## src/rtl/armleocpu_store_buffer_pkg.sv

```systemverilog
// Shared types for the store buffer: AXI response codes, FSM states, entries.
// Entry keeps only the word address since stores are already bus-aligned.
package armleocpu_store_buffer_pkg;

  localparam logic [1:0] AXI_RESP_OKAY   = 2'b00;
  localparam logic [1:0] AXI_RESP_EXOKAY = 2'b01;
  localparam logic [1:0] AXI_RESP_SLVERR = 2'b10;
  localparam logic [1:0] AXI_RESP_DECERR = 2'b11;

  typedef enum logic [1:0] {
    STORE_BUFFER_IDLE,
    STORE_BUFFER_ISSUE,
    STORE_BUFFER_RESP
  } sb_state_t;

  typedef struct packed {
    logic [29:0] addr;
    logic [31:0] data;
    logic [3:0]  strb;
  } sb_entry_t;

endpackage

```

## src/rtl/armleocpu_store_buffer_mem.sv

```systemverilog
// Store buffer entry array: one write port, combinational head read,
// per-entry valid bits and word addresses for the load hazard compare.
module armleocpu_store_buffer_mem
  import armleocpu_store_buffer_pkg::*;
#(
  parameter int DEPTH = 2,
  localparam int PW = $clog2(DEPTH)
) (
  input  logic                   clk,
  input  logic                   rst_n,
  input  logic                   wr_en,
  input  logic [PW-1:0]          wr_ptr,
  input  sb_entry_t              wr_entry,
  input  logic                   pop,
  input  logic [PW-1:0]          rd_ptr,
  output sb_entry_t              head,
  output logic [DEPTH-1:0]       entry_valid,
  output logic [DEPTH-1:0][29:0] entry_addr
);

  sb_entry_t mem [DEPTH];

  always_ff @(posedge clk or negedge rst_n) begin
    if (!rst_n) begin
      for (int i = 0; i < DEPTH; i++) begin
        mem[i]         <= '0;
        entry_valid[i] <= 1'b0;
      end
    end else begin
      if (wr_en) begin
        mem[wr_ptr]         <= wr_entry;
        entry_valid[wr_ptr] <= 1'b1;
      end
      if (pop) begin
        entry_valid[rd_ptr] <= 1'b0;
      end
    end
  end

  assign head = mem[rd_ptr];

  always_comb begin
    entry_addr = '0;
    for (int i = 0; i < DEPTH; i++) begin
      entry_addr[i] = mem[i].addr;
    end
  end

endmodule

```

## src/rtl/armleocpu_store_buffer.sv

```systemverilog
// In-order store FIFO drained as single-outstanding AXI4-Lite writes.
// Ports: in_* store request, axi_* AW/W/B master, check_addr/pending_hit, empty, err_*.
module armleocpu_store_buffer
  import armleocpu_store_buffer_pkg::*;
#(
  parameter int DEPTH = 2
) (
  input  logic        clk,
  input  logic        rst_n,
  input  logic        in_valid,
  output logic        in_ready,
  input  logic [31:0] in_addr,
  input  logic [31:0] in_data,
  input  logic [3:0]  in_strb,
  output logic        axi_awvalid,
  input  logic        axi_awready,
  output logic [31:0] axi_awaddr,
  output logic        axi_wvalid,
  input  logic        axi_wready,
  output logic [31:0] axi_wdata,
  output logic [3:0]  axi_wstrb,
  input  logic        axi_bvalid,
  output logic        axi_bready,
  input  logic [1:0]  axi_bresp,
  input  logic [31:0] check_addr,
  output logic        pending_hit,
  output logic        empty,
  output logic        err_valid,
  output logic [31:0] err_addr
);

  localparam int PW = $clog2(DEPTH);
  localparam int CW = PW + 1;
  localparam logic [CW-1:0] FULL = CW'(DEPTH);

  sb_state_t     state, state_nxt;
  logic          aw_done, aw_done_nxt;
  logic          w_done, w_done_nxt;
  logic [CW-1:0] count;
  logic [PW-1:0] wr_ptr, rd_ptr;
  logic          push, pop;
  logic          aw_hs, w_hs, b_hs, bad_resp;
  sb_entry_t     wr_entry, head;
  logic [DEPTH-1:0]       entry_valid;
  logic [DEPTH-1:0][29:0] entry_addr;
  logic          unused_lsbs;

  assign unused_lsbs = ^{in_addr[1:0], check_addr[1:0]};

  assign in_ready = (count != FULL);
  assign empty    = (count == '0);
  assign push     = in_valid && in_ready;

  assign axi_awvalid = (state == STORE_BUFFER_ISSUE) && !aw_done;
  assign axi_wvalid  = (state == STORE_BUFFER_ISSUE) && !w_done;
  assign axi_bready  = (state == STORE_BUFFER_RESP);
  assign axi_awaddr  = {head.addr, 2'b00};
  assign axi_wdata   = head.data;
  assign axi_wstrb   = head.strb;

  assign aw_hs    = axi_awvalid && axi_awready;
  assign w_hs     = axi_wvalid && axi_wready;
  assign b_hs     = axi_bready && axi_bvalid;
  assign pop      = b_hs;
  assign bad_resp = b_hs && (axi_bresp != AXI_RESP_OKAY);

  assign wr_entry = '{addr: in_addr[31:2], data: in_data, strb: in_strb};

  armleocpu_store_buffer_mem #(
    .DEPTH(DEPTH)
  ) u_mem (
    .clk        (clk),
    .rst_n      (rst_n),
    .wr_en      (push),
    .wr_ptr     (wr_ptr),
    .wr_entry   (wr_entry),
    .pop        (pop),
    .rd_ptr     (rd_ptr),
    .head       (head),
    .entry_valid(entry_valid),
    .entry_addr (entry_addr)
  );

  always_comb begin
    state_nxt   = state;
    aw_done_nxt = aw_done;
    w_done_nxt  = w_done;
    unique case (state)
      STORE_BUFFER_IDLE: begin
        if (count != '0) state_nxt = STORE_BUFFER_ISSUE;
      end
      STORE_BUFFER_ISSUE: begin
        aw_done_nxt = aw_done || aw_hs;
        w_done_nxt  = w_done || w_hs;
        if (aw_done_nxt && w_done_nxt) begin
          state_nxt   = STORE_BUFFER_RESP;
          aw_done_nxt = 1'b0;
          w_done_nxt  = 1'b0;
        end
      end
      STORE_BUFFER_RESP: begin
        if (axi_bvalid) state_nxt = STORE_BUFFER_IDLE;
      end
      default: begin
        state_nxt = STORE_BUFFER_IDLE;
      end
    endcase
  end

  always_ff @(posedge clk or negedge rst_n) begin
    if (!rst_n) begin
      state   <= STORE_BUFFER_IDLE;
      aw_done <= 1'b0;
      w_done  <= 1'b0;
    end else begin
      state   <= state_nxt;
      aw_done <= aw_done_nxt;
      w_done  <= w_done_nxt;
    end
  end

  always_ff @(posedge clk or negedge rst_n) begin
    if (!rst_n) begin
      count  <= '0;
      wr_ptr <= '0;
      rd_ptr <= '0;
    end else begin
      if (push) wr_ptr <= wr_ptr + PW'(1);
      if (pop)  rd_ptr <= rd_ptr + PW'(1);
      if (push && !pop)      count <= count + CW'(1);
      else if (pop && !push) count <= count - CW'(1);
    end
  end

  // Head is still present in the array when the failing response arrives.
  always_ff @(posedge clk or negedge rst_n) begin
    if (!rst_n) begin
      err_valid <= 1'b0;
      err_addr  <= '0;
    end else begin
      err_valid <= bad_resp;
      if (bad_resp) err_addr <= {head.addr, 2'b00};
    end
  end

  always_comb begin
    pending_hit = 1'b0;
    for (int i = 0; i < DEPTH; i++) begin
      if (entry_valid[i] && (entry_addr[i] == check_addr[31:2]))
        pending_hit = 1'b1;
    end
  end

endmodule

```

## config.mk

```make
export PLATFORM = ihp-sg13g2
export DESIGN_NAME = armleocpu_store_buffer
export DESIGN_NICKNAME = d
export VERILOG_FILES = /design/src/rtl/armleocpu_store_buffer_pkg.sv /design/src/rtl/armleocpu_store_buffer_mem.sv /design/src/rtl/armleocpu_store_buffer.sv
export SDC_FILE = /design/constraint.sdc
export NUM_CORES = 1
export LEC_CHECK = 0
export BUFFER_PORTS_ARGS = -buffer_cell sg13g2_buf_2
export CORE_ASPECT_RATIO = 0.5
export CORE_MARGIN = 20
export CORE_UTILIZATION = 30
export DETAILED_ROUTE_END_ITERATION = 10
export GPL_TIMING_DRIVEN = 0
export PLACE_DENSITY = 0.56
export SLEW_MARGIN = 20
export SYNTH_ARGS = -nofsm -noshare
export SYNTH_HDL_FRONTEND = slang
export SYNTH_SLANG_ARGS = --single-unit
```

## constraint.sdc

```tcl
create_clock -name clk -period 1.39 [get_ports clk]
set_input_delay 0.2085 -clock clk [delete_from_list [all_inputs] [get_ports clk]]
set_output_delay 0.2085 -clock clk [all_outputs]
set_load 0.05 [all_outputs]
```

## ihp-sg13g2_excerpts/config.mk

```make
# Some lines of ihp-sg13g2/config.mk
# A value set with ?= is a default, which the design's own settings replace.
export DONT_USE_CELLS += \
sg13g2_lgcp_1 \
sg13g2_sighold \
sg13g2_slgcp_1 \
sg13g2_dfrbp_2
export IO_PLACER_V ?= Metal2
export IO_PLACER_H ?= Metal3
export MIN_ROUTING_LAYER    ?= Metal2
export MAX_ROUTING_LAYER    ?= Metal5
```

## ihp-sg13g2_excerpts/tech.lef

```lef
# Some lines of ihp-sg13g2/lef/sg13g2_tech.lef
LAYER Metal2
  TYPE ROUTING ;
  DIRECTION VERTICAL ;
  PITCH 0.48 ;
  WIDTH 0.20 ;
END Metal2
LAYER Metal3
  TYPE ROUTING ;
  DIRECTION HORIZONTAL ;
  PITCH 0.42 ;
  WIDTH 0.20 ;
END Metal3
LAYER Metal4
  TYPE ROUTING ;
  DIRECTION VERTICAL ;
  PITCH 0.48 ;
  WIDTH 0.20 ;
END Metal4
LAYER Metal5
  TYPE ROUTING ;
  DIRECTION HORIZONTAL ;
  PITCH 0.42 ;
  WIDTH 0.20 ;
END Metal5
# Some lines of ihp-sg13g2/lef/sg13g2_stdcell.lef
SITE CoreSite
  CLASS CORE ;
  SIZE 0.48 BY 3.78 ;
END CoreSite
```

## ihp-sg13g2_excerpts/setRC.tcl

```tcl
# Some lines of ihp-sg13g2/setRC.tcl
# Resistance in kohm and capacitance in pF, per um of wire. Final timing uses extracted values instead.
set_layer_rc -layer Metal2 -resistance 2.53519E-03 -capacitance 1.69121E-04
set_layer_rc -layer Metal3 -resistance 1.54329E-03 -capacitance 1.82832E-04
set_layer_rc -layer Metal4 -resistance 6.31424E-04 -capacitance 1.66454E-04
set_layer_rc -layer Metal5 -resistance 6.84051E-04 -capacitance 8.57431E-05
set_wire_rc -signal -resistance 2.07259E-03 -capacitance 1.73072E-04
set_wire_rc -clock -resistance 2.48603E-03 -capacitance 1.44812E-04
```

## ihp-sg13g2_excerpts/cells.lib

```liberty
/* Excerpt of the cell library that the flow read, with its values unchanged. Cells: for some kinds
   of gate, the type with the most total area after synthesis of run 1. It also covers part of the
   worst setup path after layout of run 1. Delay tables are given for some arcs of that path. Where
   several tables fit an arc's edges, the slowest sets its delay; tables that set no delay on this
   path are left out. The other tables are samples, cut to their first index points. Other cells,
   attributes and tables are omitted. */
/* ihp-sg13g2/lib/sg13g2_stdcell_typ_1p20V_25C.lib */
library (sg13g2_stdcell_typ_1p20V_25C) {
  delay_model : table_lookup;
  capacitive_load_unit (1,pf);
  leakage_power_unit : "1pW";
  time_unit : "1ns";
  voltage_unit : "1V";
  input_threshold_pct_fall : 50;
  input_threshold_pct_rise : 50;
  nom_temperature : 25;
  nom_voltage : 1.2;
  output_threshold_pct_fall : 50;
  output_threshold_pct_rise : 50;
  slew_lower_threshold_pct_fall : 20;
  slew_lower_threshold_pct_rise : 20;
  slew_upper_threshold_pct_fall : 80;
  slew_upper_threshold_pct_rise : 80;
  operating_conditions (sg13g2_stdcell_typ_1p20V_25C) {
    process : 1;
    temperature : 25;
    voltage : 1.2;
  }
  lu_table_template (TIMING_DELAY_7x7ds1) {
    variable_1 : input_net_transition;
    variable_2 : total_output_net_capacitance;
  }
  power_lut_template (passive_POWER_7x1ds1) {
    variable_1 : input_transition_time;
  }
  cell (sg13g2_buf_4) {
    area : 14.5152;
    pin (X) {
      direction : "output";
      function : "A";
      timing () {
        related_pin : "A";
        timing_sense : positive_unate;
        timing_type : combinational;
        cell_rise (TIMING_DELAY_7x7ds1) {
          index_1 ("0.0186, 0.0966, 0.174, 0.3294, 0.6408, 1.263, 2.5074");
          index_2 ("0.001, 0.0936, 0.156, 0.2592, 0.432, 0.72, 1.2");
          values ( \
            "0.0708627, 0.146472, 0.190494, 0.262318, 0.382614, 0.582578, 0.915767", \
            "0.112562, 0.189354, 0.233147, 0.305124, 0.425221, 0.625319, 0.958699", \
            "0.142069, 0.221334, 0.264958, 0.336668, 0.456993, 0.657009, 0.989728", \
            "0.186016, 0.270647, 0.313167, 0.384914, 0.504516, 0.704125, 1.03711", \
            "0.250398, 0.343617, 0.387176, 0.458528, 0.576566, 0.774763, 1.10751", \
            "0.343592, 0.452729, 0.497676, 0.567669, 0.685707, 0.882699, 1.21466", \
            "0.476174, 0.609273, 0.659483, 0.731131, 0.84833, 1.04444, 1.3752" \
          );
        }
      }
    }
    pin (A) {
      direction : "input";
      capacitance : 0.00370215;
    }
  }
  cell (sg13g2_buf_8) {
    area : 23.5872;
    cell_leakage_power : 692.69;
    pin (X) {
      direction : "output";
      function : "A";
    }
    pin (A) {
      direction : "input";
      capacitance : 0.00856578;
    }
  }
  cell (sg13g2_dfrbpq_1) {
    area : 48.9888;
    cell_leakage_power : 510.516;
    pin (Q) {
      direction : "output";
      function : "IQ";
    }
    pin (CLK) {
      direction : "input";
      capacitance : 0.00276968;
      internal_power () {
        rise_power (passive_POWER_7x1ds1) {
          index_1 ("0.0186, 0.0966");
          values ( \
            "0.0110468, 0.0106605" \
          );
        }
      }
    }
    pin (D) {
      direction : "input";
      capacitance : 0.00141962;
    }
    pin (RESET_B) {
      direction : "input";
      capacitance : 0.00508666;
    }
    ff (IQ,IQN) {
      clear : "RESET_B'";
      clocked_on : "CLK";
      next_state : "D";
    }
  }
  cell (sg13g2_mux2_1) {
    area : 18.144;
    cell_leakage_power : 246.339;
    pin (X) {
      direction : "output";
      function : "(!S*A0)+(S*A1)";
    }
    pin (A0) {
      direction : "input";
      capacitance : 0.00278055;
    }
    pin (A1) {
      direction : "input";
      capacitance : 0.00288461;
    }
    pin (S) {
      direction : "input";
      capacitance : 0.00505031;
    }
  }
  cell (sg13g2_o21ai_1) {
    area : 9.072;
    pin (Y) {
      direction : "output";
      function : "!((A1+A2)*B1)";
      timing () {
        related_pin : "B1";
        timing_sense : negative_unate;
        timing_type : combinational;
        when : "(!A1 * A2)";
        cell_rise (TIMING_DELAY_7x7ds1) {
          index_1 ("0.0186, 0.0966, 0.174, 0.3294, 0.6408, 1.263, 2.5074");
          index_2 ("0.001, 0.0234, 0.039, 0.0648, 0.108, 0.18, 0.3");
          values ( \
            "0.0262113, 0.103863, 0.156151, 0.242507, 0.386914, 0.627693, 1.0289", \
            "0.049992, 0.147256, 0.200681, 0.287231, 0.43188, 0.672791, 1.0747", \
            "0.0625123, 0.18345, 0.241251, 0.329751, 0.474512, 0.715363, 1.11694", \
            "0.0802571, 0.241576, 0.311932, 0.411152, 0.56194, 0.803997, 1.20556", \
            "0.103777, 0.328262, 0.421662, 0.547293, 0.722422, 0.979961, 1.38616", \
            "0.13537, 0.446501, 0.576663, 0.744918, 0.972709, 1.28196, 1.72688", \
            "0.176977, 0.604649, 0.788552, 1.02673, 1.33513, 1.7471, 2.29607" \
          );
        }
      }
    }
    pin (A1) {
      direction : "input";
      capacitance : 0.00337155;
    }
    pin (A2) {
      direction : "input";
      capacitance : 0.0033406;
    }
    pin (B1) {
      direction : "input";
      capacitance : 0.00320963;
    }
  }
  cell (sg13g2_xnor2_1) {
    area : 14.5152;
    pin (Y) {
      direction : "output";
      function : "!(A^B)";
      timing () {
        related_pin : "A";
        timing_sense : positive_unate;
        timing_type : combinational;
        when : "B";
        cell_rise (TIMING_DELAY_7x7ds1) {
          index_1 ("0.0186, 0.0966, 0.174, 0.3294, 0.6408, 1.263, 2.5074");
          index_2 ("0.001, 0.0234, 0.039, 0.0648, 0.108, 0.18, 0.3");
          values ( \
            "0.0729248, 0.140903, 0.184162, 0.255574, 0.375121, 0.574498, 0.906366", \
            "0.10391, 0.172873, 0.216345, 0.287862, 0.407449, 0.606753, 0.939012", \
            "0.125105, 0.195179, 0.238819, 0.31038, 0.43007, 0.62939, 0.961544", \
            "0.155739, 0.228027, 0.271689, 0.343391, 0.463161, 0.66248, 0.994477", \
            "0.198068, 0.277419, 0.320882, 0.392566, 0.512153, 0.711541, 1.04369", \
            "0.25358, 0.345386, 0.390384, 0.462101, 0.581458, 0.78095, 1.11214", \
            "0.325783, 0.438232, 0.486742, 0.560578, 0.68154, 0.882217, 1.21422" \
          );
        }
      }
    }
    pin (A) {
      direction : "input";
      capacitance : 0.00562179;
    }
    pin (B) {
      direction : "input";
      capacitance : 0.00508831;
    }
  }
  cell (sg13g2_xor2_1) {
    area : 14.5152;
    cell_leakage_power : 184.817;
    pin (X) {
      direction : "output";
      function : "(A^B)";
    }
    pin (A) {
      direction : "input";
      capacitance : 0.00574527;
    }
    pin (B) {
      direction : "input";
      capacitance : 0.00513561;
    }
  }
}
```

# Word-level counts from Yosys, hierarchy flattened
# Cells that the tools add are included.
# word_totals
inputBits,108
wordCells,88
register_bits,173
output_inout_bits,107
# classes
n_eq_ne,8
bitwise_logic,5
n_reduce_logical,27
mux,22
add_sub_neg,4
order_cmp,7
# ops
operator,count
$mux 66,4
$bwmux 132,1
$demux 66 s1,1
$eq 30x30->1,2
$logic_and 1x1->1,15
$mux 2,7
$mux 1,6
$ne 2x2->1 const B,3
$pmux 2 s3,1
$reduce_bool 2->1,3
$ge 2x2->1 const B,2
$logic_not 1->1,4
$logic_not 2->1,2
$lt 1x2->1 const B,2
$not 1->2,2
$reduce_and 3->1,1
$add 1x1->1 const B,2
$add 2x1->2 const B,1
$and 2x2->2,1
$demux 1 s1,2
$eq 2x1->1 const B,1
$eq 2x2->1 const B,1
$ge 1x1->1 const B,2
$logic_or 1x1->1,2
5 further kinds,5

# Longest topological paths before layout
# Gate-level depths: netlist of run 1.
# depth
depth_word,8
mapped_depth,9

# Modules after synthesis
# Synthesis of run 1 repeated with hierarchy kept, for this count alone.
# unflattened
cells_unflattened,615
hier_area_um2,15235.4
# by_module_without_submodules
mod,cells_each,n_inst,area_each_um2
armleocpu_store_buffer_mem,424,1,11261.9
armleocpu_store_buffer,191,1,3973.5

# Worst setup path before layout of run 1
# OpenSTA, ideal clock, no wires.
# synth_timing
kind,input -> output
startpoint,input port check_addr[18]
endpoint,output port pending_hit
t_arrival_ps,1001
slack_ps,181
required_time_ps,1182
path_stages,4
cell_sequence,xor2_1 -> nor4_1 -> nand4_1 -> o21ai_1
# synth_via
elab_chain_len,4
# synth_lines
element,line,text
from (decl),armleocpu_store_buffer.sv:25,"input logic [31:0] check_addr,"
$eq 30x30->1,armleocpu_store_buffer.sv:149,if (entry_valid[i] && (entry_addr[i] == check_addr[31:2]))
$logic_and 1x1->1,armleocpu_store_buffer.sv:149,
$mux 1,armleocpu_store_buffer.sv:149,
$mux 1 *,armleocpu_store_buffer.sv:149,
to (decl),armleocpu_store_buffer.sv:26,"output logic pending_hit,"
# Every way passes the cells marked *; elsewhere a longest branch is shown, timed or not.

# Final worst setup path of run 1
# layout_timing
startpoint,register u_mem.mem (netlist bit u_mem.entry_addr[2])
endpoint,output port pending_hit
# layout_via
elab_chain_len,4
# layout_lines
element,line,text
from (decl),armleocpu_store_buffer_mem.sv:21,sb_entry_t mem [DEPTH];
"from (signal, indexed assignment)",armleocpu_store_buffer_mem.sv:31,mem[wr_ptr] <= wr_entry;
$eq 30x30->1,armleocpu_store_buffer.sv:149,
$logic_and 1x1->1,armleocpu_store_buffer.sv:149,
$mux 1 (2 in series),armleocpu_store_buffer.sv:149,
# Every way passes these cells.

# Cells and area after synthesis of run 1, for the excerpt's cell types
# synth_cells_by_type
lib_cell,count,area_um2
dfrbpq_1,173,8475.1
mux2_1,228,4136.8
xor2_1,42,609.6
xnor2_1,23,333.8
buf_8,12,283.0
buf_4,4,58.1
o21ai_1,1,9.1
types not in the excerpt (20),75,700.3
total,558,14605.9

# Worst setup path after layout of run 1, arc by arc
# Loads are pin plus wire capacitance. Wire resistance can move a delay away from a plain table lookup.
# layout_launch
kind,register -> output
launch_clk_at_ns,0.2854
# layout_path_arcs
lib_cell,pins,edge_in_out,wire_delay_in_ns,in_slew_ns,fanout,load_cap_pF,arc_delay_ns
dfrbpq_2,CLK->Q,rise->rise,0.0000,0.0207,3,0.0166,0.1929
xnor2_1,A->Y,rise->rise,0.0001,0.0465,1,0.0058,0.0986
nand4_1,D->Y,rise->fall,0.0001,0.0794,1,0.0143,0.2104
nor4_2,D->Y,fall->rise,0.0003,0.1890,1,0.0087,0.1556
nand4_1,D->Y,rise->fall,0.0001,0.1498,1,0.0036,0.1421
o21ai_1,B1->Y,fall->rise,0.0000,0.0965,1,0.0048,0.0663
buf_4,A->X,rise->rise,0.0000,0.0968,1,0.0660,0.1645
# layout_capture
t_arrival_ns,1.3198
required_time_ns,1.1815
slack_ns,-0.1383

==> results_dict.tcl, run 1 <==
set metrics [dict create \
    routed_wl_mm 35.4 \
    rows 40 \
    instances_no_fill 895 \
    register_area_um2 8490 \
    io_buffer_count 206 \
    max_freq_ghz 0.654 \
    die_x_um 352 \
    most-common-layout-cells "mux2_1 (222), buf_2 (179), dfrbpq_1 (164)" \
    switching_share 0.298 \
    worstSkewPairLatency_ns 0.29 \
    drc_errors 0 \
    wl_metal3_mm 13.4 \
    dpl.hpwl_mm 28.4 \
    synth.top_cells.by_area "dfrbpq_1 (58%), mux2_1 (28%), xor2_1 (4.2%), xnor2_1 (2.3%), buf_8 (1.9%)" \
    post-place-ws_ns -0.369 \
    first_global_vias 6021 \
    firstDrtPassIters 4 \
    internal_power_w 0.0211 \
    worst-path-buf-inv 1 \
    critPathArrivalTime_ns 1.32 \
    holdWs_ns 0.118 \
    metal4_wirelength_um 260 \
    grt_overflow_total 0 \
    p_leak_nw 1880 \
    cp_max_fo 3 \
    pin_count 215 \
    initial_core_util 0.310 \
    drv_fanout 1 \
    die_h_um 196 \
    area_growth_pct 38.7 \
    gp_congestion 0.474 \
    rsz0062_at_grt "yes" \
    num_vias 5320 \
    ctsHoldBuffers 0 \
    cts_tree "built" \
    core-area_um2 47100 \
    drt-wirelength-per-cell_um 39.6 \
    postLayoutCoreUtil 0.430 \
    tap_cells 0 \
    cap_viol_max_count 0 \
    reg2reg_slack_ns 0.11 \
    switchingPower_w 0.00894 \
    worst-setup-path-type "reg -> out" \
    finalMaxSlewViolations 0 \
    ys_ff_latch 173 \
    synth_area_um2 14600 \
    period_share 1.10 \
    max_stage_delay_ns 0.21 \
    place_area_um2 16900 \
    hold_viol_final 0 \
    peakVddDrop_v 0.0171 \
    antenna_cells 0 \
    yosysTopAreaCellShare 0.580 \
    cp.required_ns 1.18 \
    clock_power_share 0.236 \
    wl_metal2_mm 21.8 \
    period_needed_ns 1.53 \
    clockRootBuffer "buf_16" \
    num-fill-cells 2709 \
    dp_cells 821 \
    min_path_type "in -> reg" \
    cpLargestDelayFamily "simple AND/OR/NAND/NOR gates" \
    ys_types 27 \
    setup_ws_ns -0.138 \
    cts_sinks 173 \
    slew_headroom 0.888 \
    slowest_stage "nand4_1" \
    clockBufferDepth 3 \
    vias_per_cell 5.94 \
    yosys_warnings 1 \
    synth_top_area_cell "dfrbpq_1" \
    seq_area_frac_synth 0.580 \
    ant_nets 0 \
    finalNetCount 992 \
    path_cells "xnor2_1 > nand4_1 > nor4_2 > nand4_1 > o21ai_1 > buf_4" \
    drt_iter0_drc 163 \
    track_usage 0.0667 \
    grt_pass1_wl_mm 50.7 \
    antenna_found_initial 0 \
    synth_top_flop_cell "dfrbpq_1" \
    status "finished with violations" \
    setup_viol 1 \
    comb_power_share 0.391 \
    postSynthCellCount 558 \
    cp-end-kind "primary output" \
    synth.avg_cell_area_um2 26.2 \
    die_area_um2 69000 \
    drive_above_1_share 0.373 \
    violations "fanout limit, setup timing" \
    grt_max_degree 17 \
    max_slew.worst_pin.slew_ns 0.282 \
    cts_buffers 49 \
    htreeDepth 5 \
    final_common_cell "mux2_1" \
    cpMostUsedCell "nand4_1" \
    fin_skew_ns 0.00495 \
    start_kind "register" \
    postLayoutCellArea_um2 20300 \
    power_per_cell_area_nw_per_um2 1480 \
    clk_pin_slew_ns 0.02 \
    multi_input_area_um2 5660 \
    power_frac_seq 0.372 \
]
[through the flow]
step                      total power (W)  TNS [ns]
after floorplan                    0.0184         0
after global placement             0.0212   -197.81
after detailed placement           0.0215    -22.34
after CTS                          0.0298    -0.214
after global routing               0.0311    -0.305
final                              0.0300    -0.138
[metal layers]
metal | global-route usage | part of all wire
Metal2 | 0.178 | 0.61
Metal3 | 0.0967 | 0.38
Metal5 | 0 | 0
Metal4 | 0 | 0.0073
[cell usage after synthesis (2+ instances only)]
library cell and count:
buf_8 12, nand4_1 8, inv_1 4, buf_1 5
buf_4 4, nor2_1 4, or2_1 2, nor4_1 11
nor2b_1 4, nor2_2 2, xnor2_1 23, nor3_1 5
mux2_1 228, nand2_1 2, buf_2 12, a21oi_1 7
xor2_1 42, dfrbpq_1 173, nand2_2 2
[final timing paths]
| path | start | endpoint | cells past startpoint |
|---|---|---|---|
| setup reg to reg | count[0]$_DFFE_PN0P_ | u_mem.entry_addr[45]$_DFFE_PN0P_ | 7 |
| setup / recovery | u_mem.entry_addr[2]$_DFFE_PN0P_ | pending_hit | 6 |
| max in group asynchronous | rst_n | u_mem.mem[80]$_DFFE_PN0P_ | 6 |
| hold / removal | in_addr[15] | u_mem.entry_addr[13]$_DFFE_PN0P_ | 2 |
| min in group asynchronous | rst_n | u_mem.entry_addr[58]$_DFFE_PN0P_ | 2 |
| hold reg to reg | state[1]$_DFFE_PN0P_ | state[0]$_DFFE_PN0P_ | 1 |
[logic make-up after synthesis]
family | after synthesis | synth area share
flip-flops | 173 | 0.580
AND/OR/NAND/NOR | 44 | 0.0301
other | 1 | 0.000497
AO/OA/AOI/OAI | 10 | 0.00658
XOR/XNOR | 65 | 0.0646
multiplexers | 228 | 0.283
buffers and inverters | 37 | 0.0348
[timing repair]
action                     CTS  global route
gates resized for setup    110            40
setup buffers               11             4
setup endpoints to repair  122           133
pin swaps                    9             1
[area by class of cell]
| class | instances | share of cell area |
|---|---|---|
| flip-flops and latches | 173 | 0.419 |
| multi-input cells | 347 | 0.279 |
| repair buffers | 273 | 0.153 |
| clock buffers | 49 | 0.110 |
| plain buffers | 32 | 0.0329 |
| clock inverters | 13 | 0.00349 |
| tie cells | 4 | 0.00143 |
| inverters | 4 | 0.00107 |
[sequential cells by signal, indices dropped and copies added (netlist names)]
name	count
err_valid	1
aw_done	1
u_mem.mem	72
rd_ptr	1
count	2
u_mem.entry_addr	60
u_mem.entry_valid	2
wr_ptr	1
w_done	1
state	2
err_addr	30
[power groups by stage]
stage               Sequential (W)  Clock (W)  Combinational, W
floorplan                   0.0116          0           0.00684
global placement            0.0112          0            0.0100
detailed placement          0.0112          0            0.0103
CTS                         0.0112    0.00715            0.0115
global route                0.0114    0.00737            0.0124
finish                      0.0112    0.00709            0.0118
Power figures use the tool's default switching activity.
==> inputs of run 2 (changes only) <==
Settings changed: ABC_AREA set to 1, GPL_ROUTABILITY_DRIVEN set to 0, PLACE_DENSITY 0.56 to 0.55.
==> run 2 against run 1 <==
The flow still finishes with violations (fanout limit, setup timing). Largest power group unchanged. Fmax grew 9.9%. Combinational power increased by 5%. First-iteration DRC count is 140% higher. Area after synthesis up 7.9%. Critical path depth rose by 1. Flip-flop and latch count stayed put. Clock-buffer cell count unchanged. Sequential share of layout area decreased by 3.2 points. Global-route usage grew 0.75 points.
==> results_dict.tcl, run 2 <==
set metrics [dict create \
    synth.avg_cell_area_um2 16.2 \
    core-area_um2 51400 \
    area_growth_pct 39.2 \
    yosysTopAreaCellShare 0.538 \
    reg2reg_slack_ns 0.11 \
    initial_core_util 0.306 \
    start_kind "register" \
    drv_fanout 1 \
    status "finished with violations" \
    p_leak_nw 2030 \
    worst-setup-path-type "reg -> out" \
    most-common-layout-cells "nand2_1 (188), buf_2 (175), dfrbpq_1 (162)" \
    pin_count 215 \
    dpl.hpwl_mm 33.8 \
    cts_tree "built" \
    clockBufferDepth 3 \
    dp_cells 1252 \
    finalNetCount 1430 \
    firstDrtPassIters 4 \
    finalMaxSlewViolations 0 \
    die_x_um 364 \
    routed_wl_mm 42.4 \
    setup_viol 1 \
    antenna_found_initial 0 \
    slew_headroom 0.897 \
    power_per_cell_area_nw_per_um2 1390 \
    die_h_um 202 \
    max_slew.worst_pin.slew_ns 0.258 \
    max_freq_ghz 0.719 \
    post-place-ws_ns -0.693 \
    seq_area_frac_synth 0.538 \
    violations "fanout limit, setup timing" \
    setup_tns_ns -0.000930 \
    period_needed_ns 1.39 \
    vias_per_cell 5.59 \
    largest_reg_flops 72 \
    min_delay_path_depth 3 \
    grt_max_degree 17 \
    synth_top_area_cell "dfrbpq_1" \
    holdWs_ns 0.110 \
    synth_common_cells "nand2_1 (199), dfrbpq_1 (173), o21ai_1 (150), nor2_1 (142), inv_1 (127)" \
    cp_max_fo 8 \
    drive_above_1_share 0.290 \
    whs_endpoint "u_mem.mem[33]$_DFFE_PN0P_" \
    worstSkewPairLatency_ns 0.29 \
    setup_ws_ns -0.000930 \
    min-delay-start "in_data[29]" \
    track_usage 0.0742 \
    synth_area_um2 15800 \
    htreeDepth 5 \
    rr_startpoint "count[0]$_DFFE_PN0P_" \
    tap_cells 0 \
    synth.top_cells.by_area "dfrbpq_1 (54%), nand2_1 (9.2%), o21ai_1 (8.6%), mux2_1 (8.3%), nor2_1 (6.5%)" \
    first_global_vias 7829 \
    cp.required_ns 1.18 \
    critPathArrivalTime_ns 1.18 \
    worstRegToRegCells 11 \
    postSynthCellCount 972 \
    grt_overflow_total 0 \
    grt_pass1_wl_mm 62.0 \
    rows 42 \
    clk_pin_slew_ns 0.02 \
    synth.most_common_cell "nand2_1" \
    antenna_cells 0 \
    synth_top_flop_cell "dfrbpq_1" \
    num_vias 7447 \
    fin_skew_ns 0.00504 \
    cp-end-kind "primary output" \
    ctsHoldBuffers 0 \
    total_power_w 0.0305 \
    drt_iter0_drc 390 \
    cts_buffers 49 \
    regMostFlops "u_mem.mem" \
    clockRootBuffer "buf_16" \
    min_path_type "in -> reg" \
    instances_no_fill 1333 \
    hold_viol_final 0 \
    rsz0062_at_grt "yes" \
    die_area_um2 73600 \
    cap_viol_max_count 0 \
    ant_nets 0 \
    peakVddDrop_v 0.0192 \
    period_share 1.00 \
    ys_ff_latch 173 \
    drt-wirelength-per-cell_um 31.8 \
    final_common_cell "nand2_1" \
    cts_sinks 173 \
    drc_errors 0 \
    yosys_warnings 1 \
    reg2reg_to "u_mem.mem[18]$_DFFE_PN0P_" \
    io_buffer_count 206 \
    ys_types 25 \
]
==> run 2: kinds of logic (layout without fill, tap and decap cells) <==
group | after synthesis | in the layout | synth area share
simple gates | 359 | 359 | 0.168
buf+inv | 178 | 536 | 0.0928
flops | 173 | 173 | 0.538
compound gates | 165 | 165 | 0.0959
mux | 73 | 73 | 0.0841
xor+xnor | 23 | 23 | 0.0212
other cells | 1 | 4 | 0.000460
==> run 2: final cells by class <==
cell class	count	area [um2]
buffer	47	929
tie	4	29.0
clock inverter	13	70.8
fill	3084	29500
sequential	173	8500
multi-input combinational	620	5950
inverter	130	717
clock buffer	49	2220
timing repair buffer	297	3520
==> run 2: critical path, stage by stage, from the launching register on <==
cell,delay [ns]
dfrbpq_2,0.20
buf_8,0.09
buf_16,0.07
buf_16,0.07
buf_16,0.07
buf_16,0.07
mux2_1,0.19
buf_8,0.11
==> run 2: where the power goes <==
group,internal (W),switching (W)
Combinational,0.00536,0.00702
Clock,0.00513,0.00198
Sequential,0.0100,0.000943
Total,0.0205,0.00994
==> run 2: through the flow <==
| stage | utilization | area, um2 |
|---|---|---|
| floorplan | - | 15800 |
| global placement | 0.343 | 17700 |
| detailed placement | 0.353 | 18200 |
| CTS | 0.422 | 21700 |
| global route | 0.426 | 21900 |
| finish | 0.426 | 21900 |
==> run 2: worst max-delay path by stage <==
stage | startpoint | endpoint | slack (ns)
after CTS | rd_ptr$_DFFE_PN0P_ | axi_wdata[31] | -0.1
after global routing | rd_ptr$_DFFE_PN0P_ | axi_wdata[31] | -0.09
after detailed placement | rd_ptr$_DFFE_PN0P_ | axi_wdata[31] | -0.69
after floorplan | rd_ptr$_DFFE_PN0P_ | err_addr[14]$_DFFE_PN0P_ | 0.21
final | rd_ptr$_DFFE_PN0P_ | axi_wdata[1] | -0.0009
after global placement | rst_n | err_addr[11]$_DFFE_PN0P_ | -1.24
==> run 2: routing by layer <==
layer   global-route usage  routed length [um]  up-vias
Metal1                   -                   -     3902
Metal2               0.208               26500     3409
Metal3              0.0991               15000      136
Metal4             0.00161                 964        0
Metal5                   0                   0        -
==> run 2: repair_timing <==
item | CTS | global route
endpoints found under the setup margin | 172 | 147
resized for setup | 146 | 60
hold endpoints to repair | 0 | 0
pin swaps | 18 | 14
setup buffers | 16 | 5
==> inputs of run 3 (changes only) <==
Settings changed: CORE_UTILIZATION 30 to 55, PLACE_DENSITY 0.55 to 0.88, SLEW_MARGIN 20 to 40.
==> run 3 against run 2 <==
Worst setup slack lost 0.25 ns. The flow still finishes with violations (fanout limit, setup timing). Fmax is 15% lower. Wire length up 40%. Critical path type unchanged. First-iteration DRC count grew to 3.7 times the previous value. Critical endpoint is now pending_hit. Clock skew grew 0.0070 ns. Core utilization increased by 39 points. Register-to-register slack worse by 0.18 ns.
==> results_dict.tcl, run 3 (synthesized netlist as in run 2, its figures left out) <==
set metrics [dict create \
    status "finished with violations" \
    violations "fanout limit, setup timing" \
    clockRootBuffer "buf_8" \
    worst-path-buf-inv 1 \
    num_vias 10098 \
    initial_core_util 0.582 \
    instances_no_fill 1370 \
    cts_tree "built" \
    slew_headroom 0.882 \
    firstDrtPassIters 5 \
    postLayoutCoreUtil 0.818 \
    regMostFlops "u_mem.mem" \
    min_path_type "in -> reg" \
    place_area_um2 18200 \
    htreeDepth 5 \
    max_freq_ghz 0.608 \
    routed_wl_mm 59.3 \
    cap_viol_max_count 0 \
    io_buffer_count 206 \
    rsz0062_at_grt "yes" \
    startpoint "u_mem.entry_addr[43]$_DFFE_PN0P_" \
    drv_fanout 1 \
    start_kind "register" \
    pin_count 215 \
    max_slew.worst_pin.slew_ns 0.295 \
    critPathArrivalTime_ns 1.44 \
    cp.required_ns 1.18 \
    die_area_um2 44600 \
    antenna_found_initial 0 \
    tap_cells 0 \
    cts_sinks 173 \
    largest_reg_flops 72 \
    worstSkewPairLatency_ns 0.38 \
    track_usage 0.143 \
    path_cells "nor2_1 > nor2_1 > nand2_1 > nor2_1 > nand2_2 > nor2_2 > nand2_2 > nand2_2 > buf_8" \
    wl_metal3_mm 20.7 \
    slowest_stage "dfrbpq_2" \
    cp_max_fo 3 \
    finalNetCount 1467 \
    cts_buffers 49 \
    antenna_cells 0 \
    rows 30 \
    worst-setup-path-type "reg -> out" \
    grt_pass1_wl_mm 71.9 \
    postLayoutCellArea_um2 22200 \
    dpl.hpwl_mm 31.7 \
    rr_startpoint "rd_ptr$_DFFE_PN0P_" \
    grt_max_degree 17 \
    wl_metal2_mm 26.3 \
    cp-end-kind "primary output" \
    area_growth_pct 40.6 \
    drive_above_1_share 0.364 \
    hold_viol_final 0 \
    drt-wirelength-per-cell_um 43.3 \
    core-area_um2 27100 \
    vias_per_cell 7.37 \
    register_area_um2 8550 \
    die_x_um 279 \
    clk_pin_slew_ns 0.03 \
    drt_iter0_drc 1434 \
    setup_ws_ns -0.254 \
    dp_cells 1251 \
    period_share 1.18 \
    finalMaxSlewViolations 0 \
    fin_skew_ns 0.0120 \
    num-fill-cells 749 \
    power_per_cell_area_nw_per_um2 1420 \
    metal4_wirelength_mm 11.5 \
    period_needed_ns 1.64 \
    p_leak_nw 587 \
    cpLargestDelayFamily "simple AND/OR/NAND/NOR gates" \
    setup_tns_ns -3.90 \
    final_common_cell "buf_2" \
    peakVddDrop_v 0.0274 \
    setup_viol 80 \
    most-common-layout-cells "buf_2 (169), nand2_1 (163), o21ai_1 (150)" \
    grt_overflow_total 0 \
    clockBufferDepth 3 \
    first_global_vias 8818 \
    multi_input_area_um2 6170 \
    die_h_um 160 \
    min-delay-start "in_data[16]" \
    ant_nets 0 \
    max_stage_delay_ns 0.21 \
    drc_errors 0 \
]
[run 3: cell types whose count changed in the layout (fill, tap and decap cells not counted), sizes merged]
cell	previous run	this run
buf	393	430
[run 3: layout make-up]
cell class,count,share of cell area
plain buffers,45,0.0431
clock buffers,49,0.0679
clock inverters,13,0.00319
inverters,130,0.0340
multi-input cells,620,0.278
flip-flops and latches,173,0.386
tie cells,4,0.00131
repair buffers,336,0.186
[run 3: per-layer routing]
layer / track usage / share of wire / up-vias
Metal1: - / - / 3980
Metal2: 0.382 / 0.44 / 4753
Metal3: 0.179 / 0.35 / 1266
Metal4: 0.0333 / 0.19 / 99
Metal5: 0.00224 / 0.013 / -
[run 3: repair_timing]
item,4_1_cts,5_1_grt
pin swaps,41,24
gates resized for setup,249,109
hold buffers,0,0
setup buffers,36,27
endpoints found under the setup margin,158,165
[run 3: worst paths after layout]
path	to	slack, ns	depth (start not counted)
worst max-delay path	pending_hit	-0.25	9
worst min register to register	u_mem.mem[92]$_DFFE_PN0P_	0.29	2
max in group asynchronous	err_addr[26]$_DFFE_PN0P_	0.24	5
min in group asynchronous	u_mem.mem[0]$_DFFE_PN0P_	0.27	2
worst max register to register	err_addr[12]$_DFFE_PN0P_	-0.07	16
worst min-delay path	u_mem.mem[86]$_DFFE_PN0P_	0.03	3
[run 3: through the flow]
step,power (W),worst slack [ns],hold slack [ns]
after floorplan,0.0177,0.208,0.266
after global placement,0.0205,-1.10,0.277
after detailed placement,0.0211,-0.640,0.281
after CTS,0.0289,-0.142,0.00594
after global routing,0.0321,-0.290,0.00455
final,0.0315,-0.254,0.0284
[run 3: worst register-to-register path: stages, from the launching register on]
cell,delay [ns]
dfrbpq_2,0.22
buf_8,0.09
buf_16,0.07
buf_16,0.07
nand2_2,0.05
o21ai_1,0.05
buf_2,0.11
buf_1,0.07
buf_1,0.06
buf_1,0.06
buf_1,0.06
buf_1,0.06
buf_1,0.07
buf_1,0.07
buf_1,0.07
buf_1,0.06
mux2_1,0.10
[run 3: power breakdown]
group	switching [W]	total [W]	internal [W]
sequential	0.00136	0.0115	0.0101
combinational	0.00845	0.0147	0.00621
clock	0.00187	0.00532	0.00345
total	0.0117	0.0315	0.0198
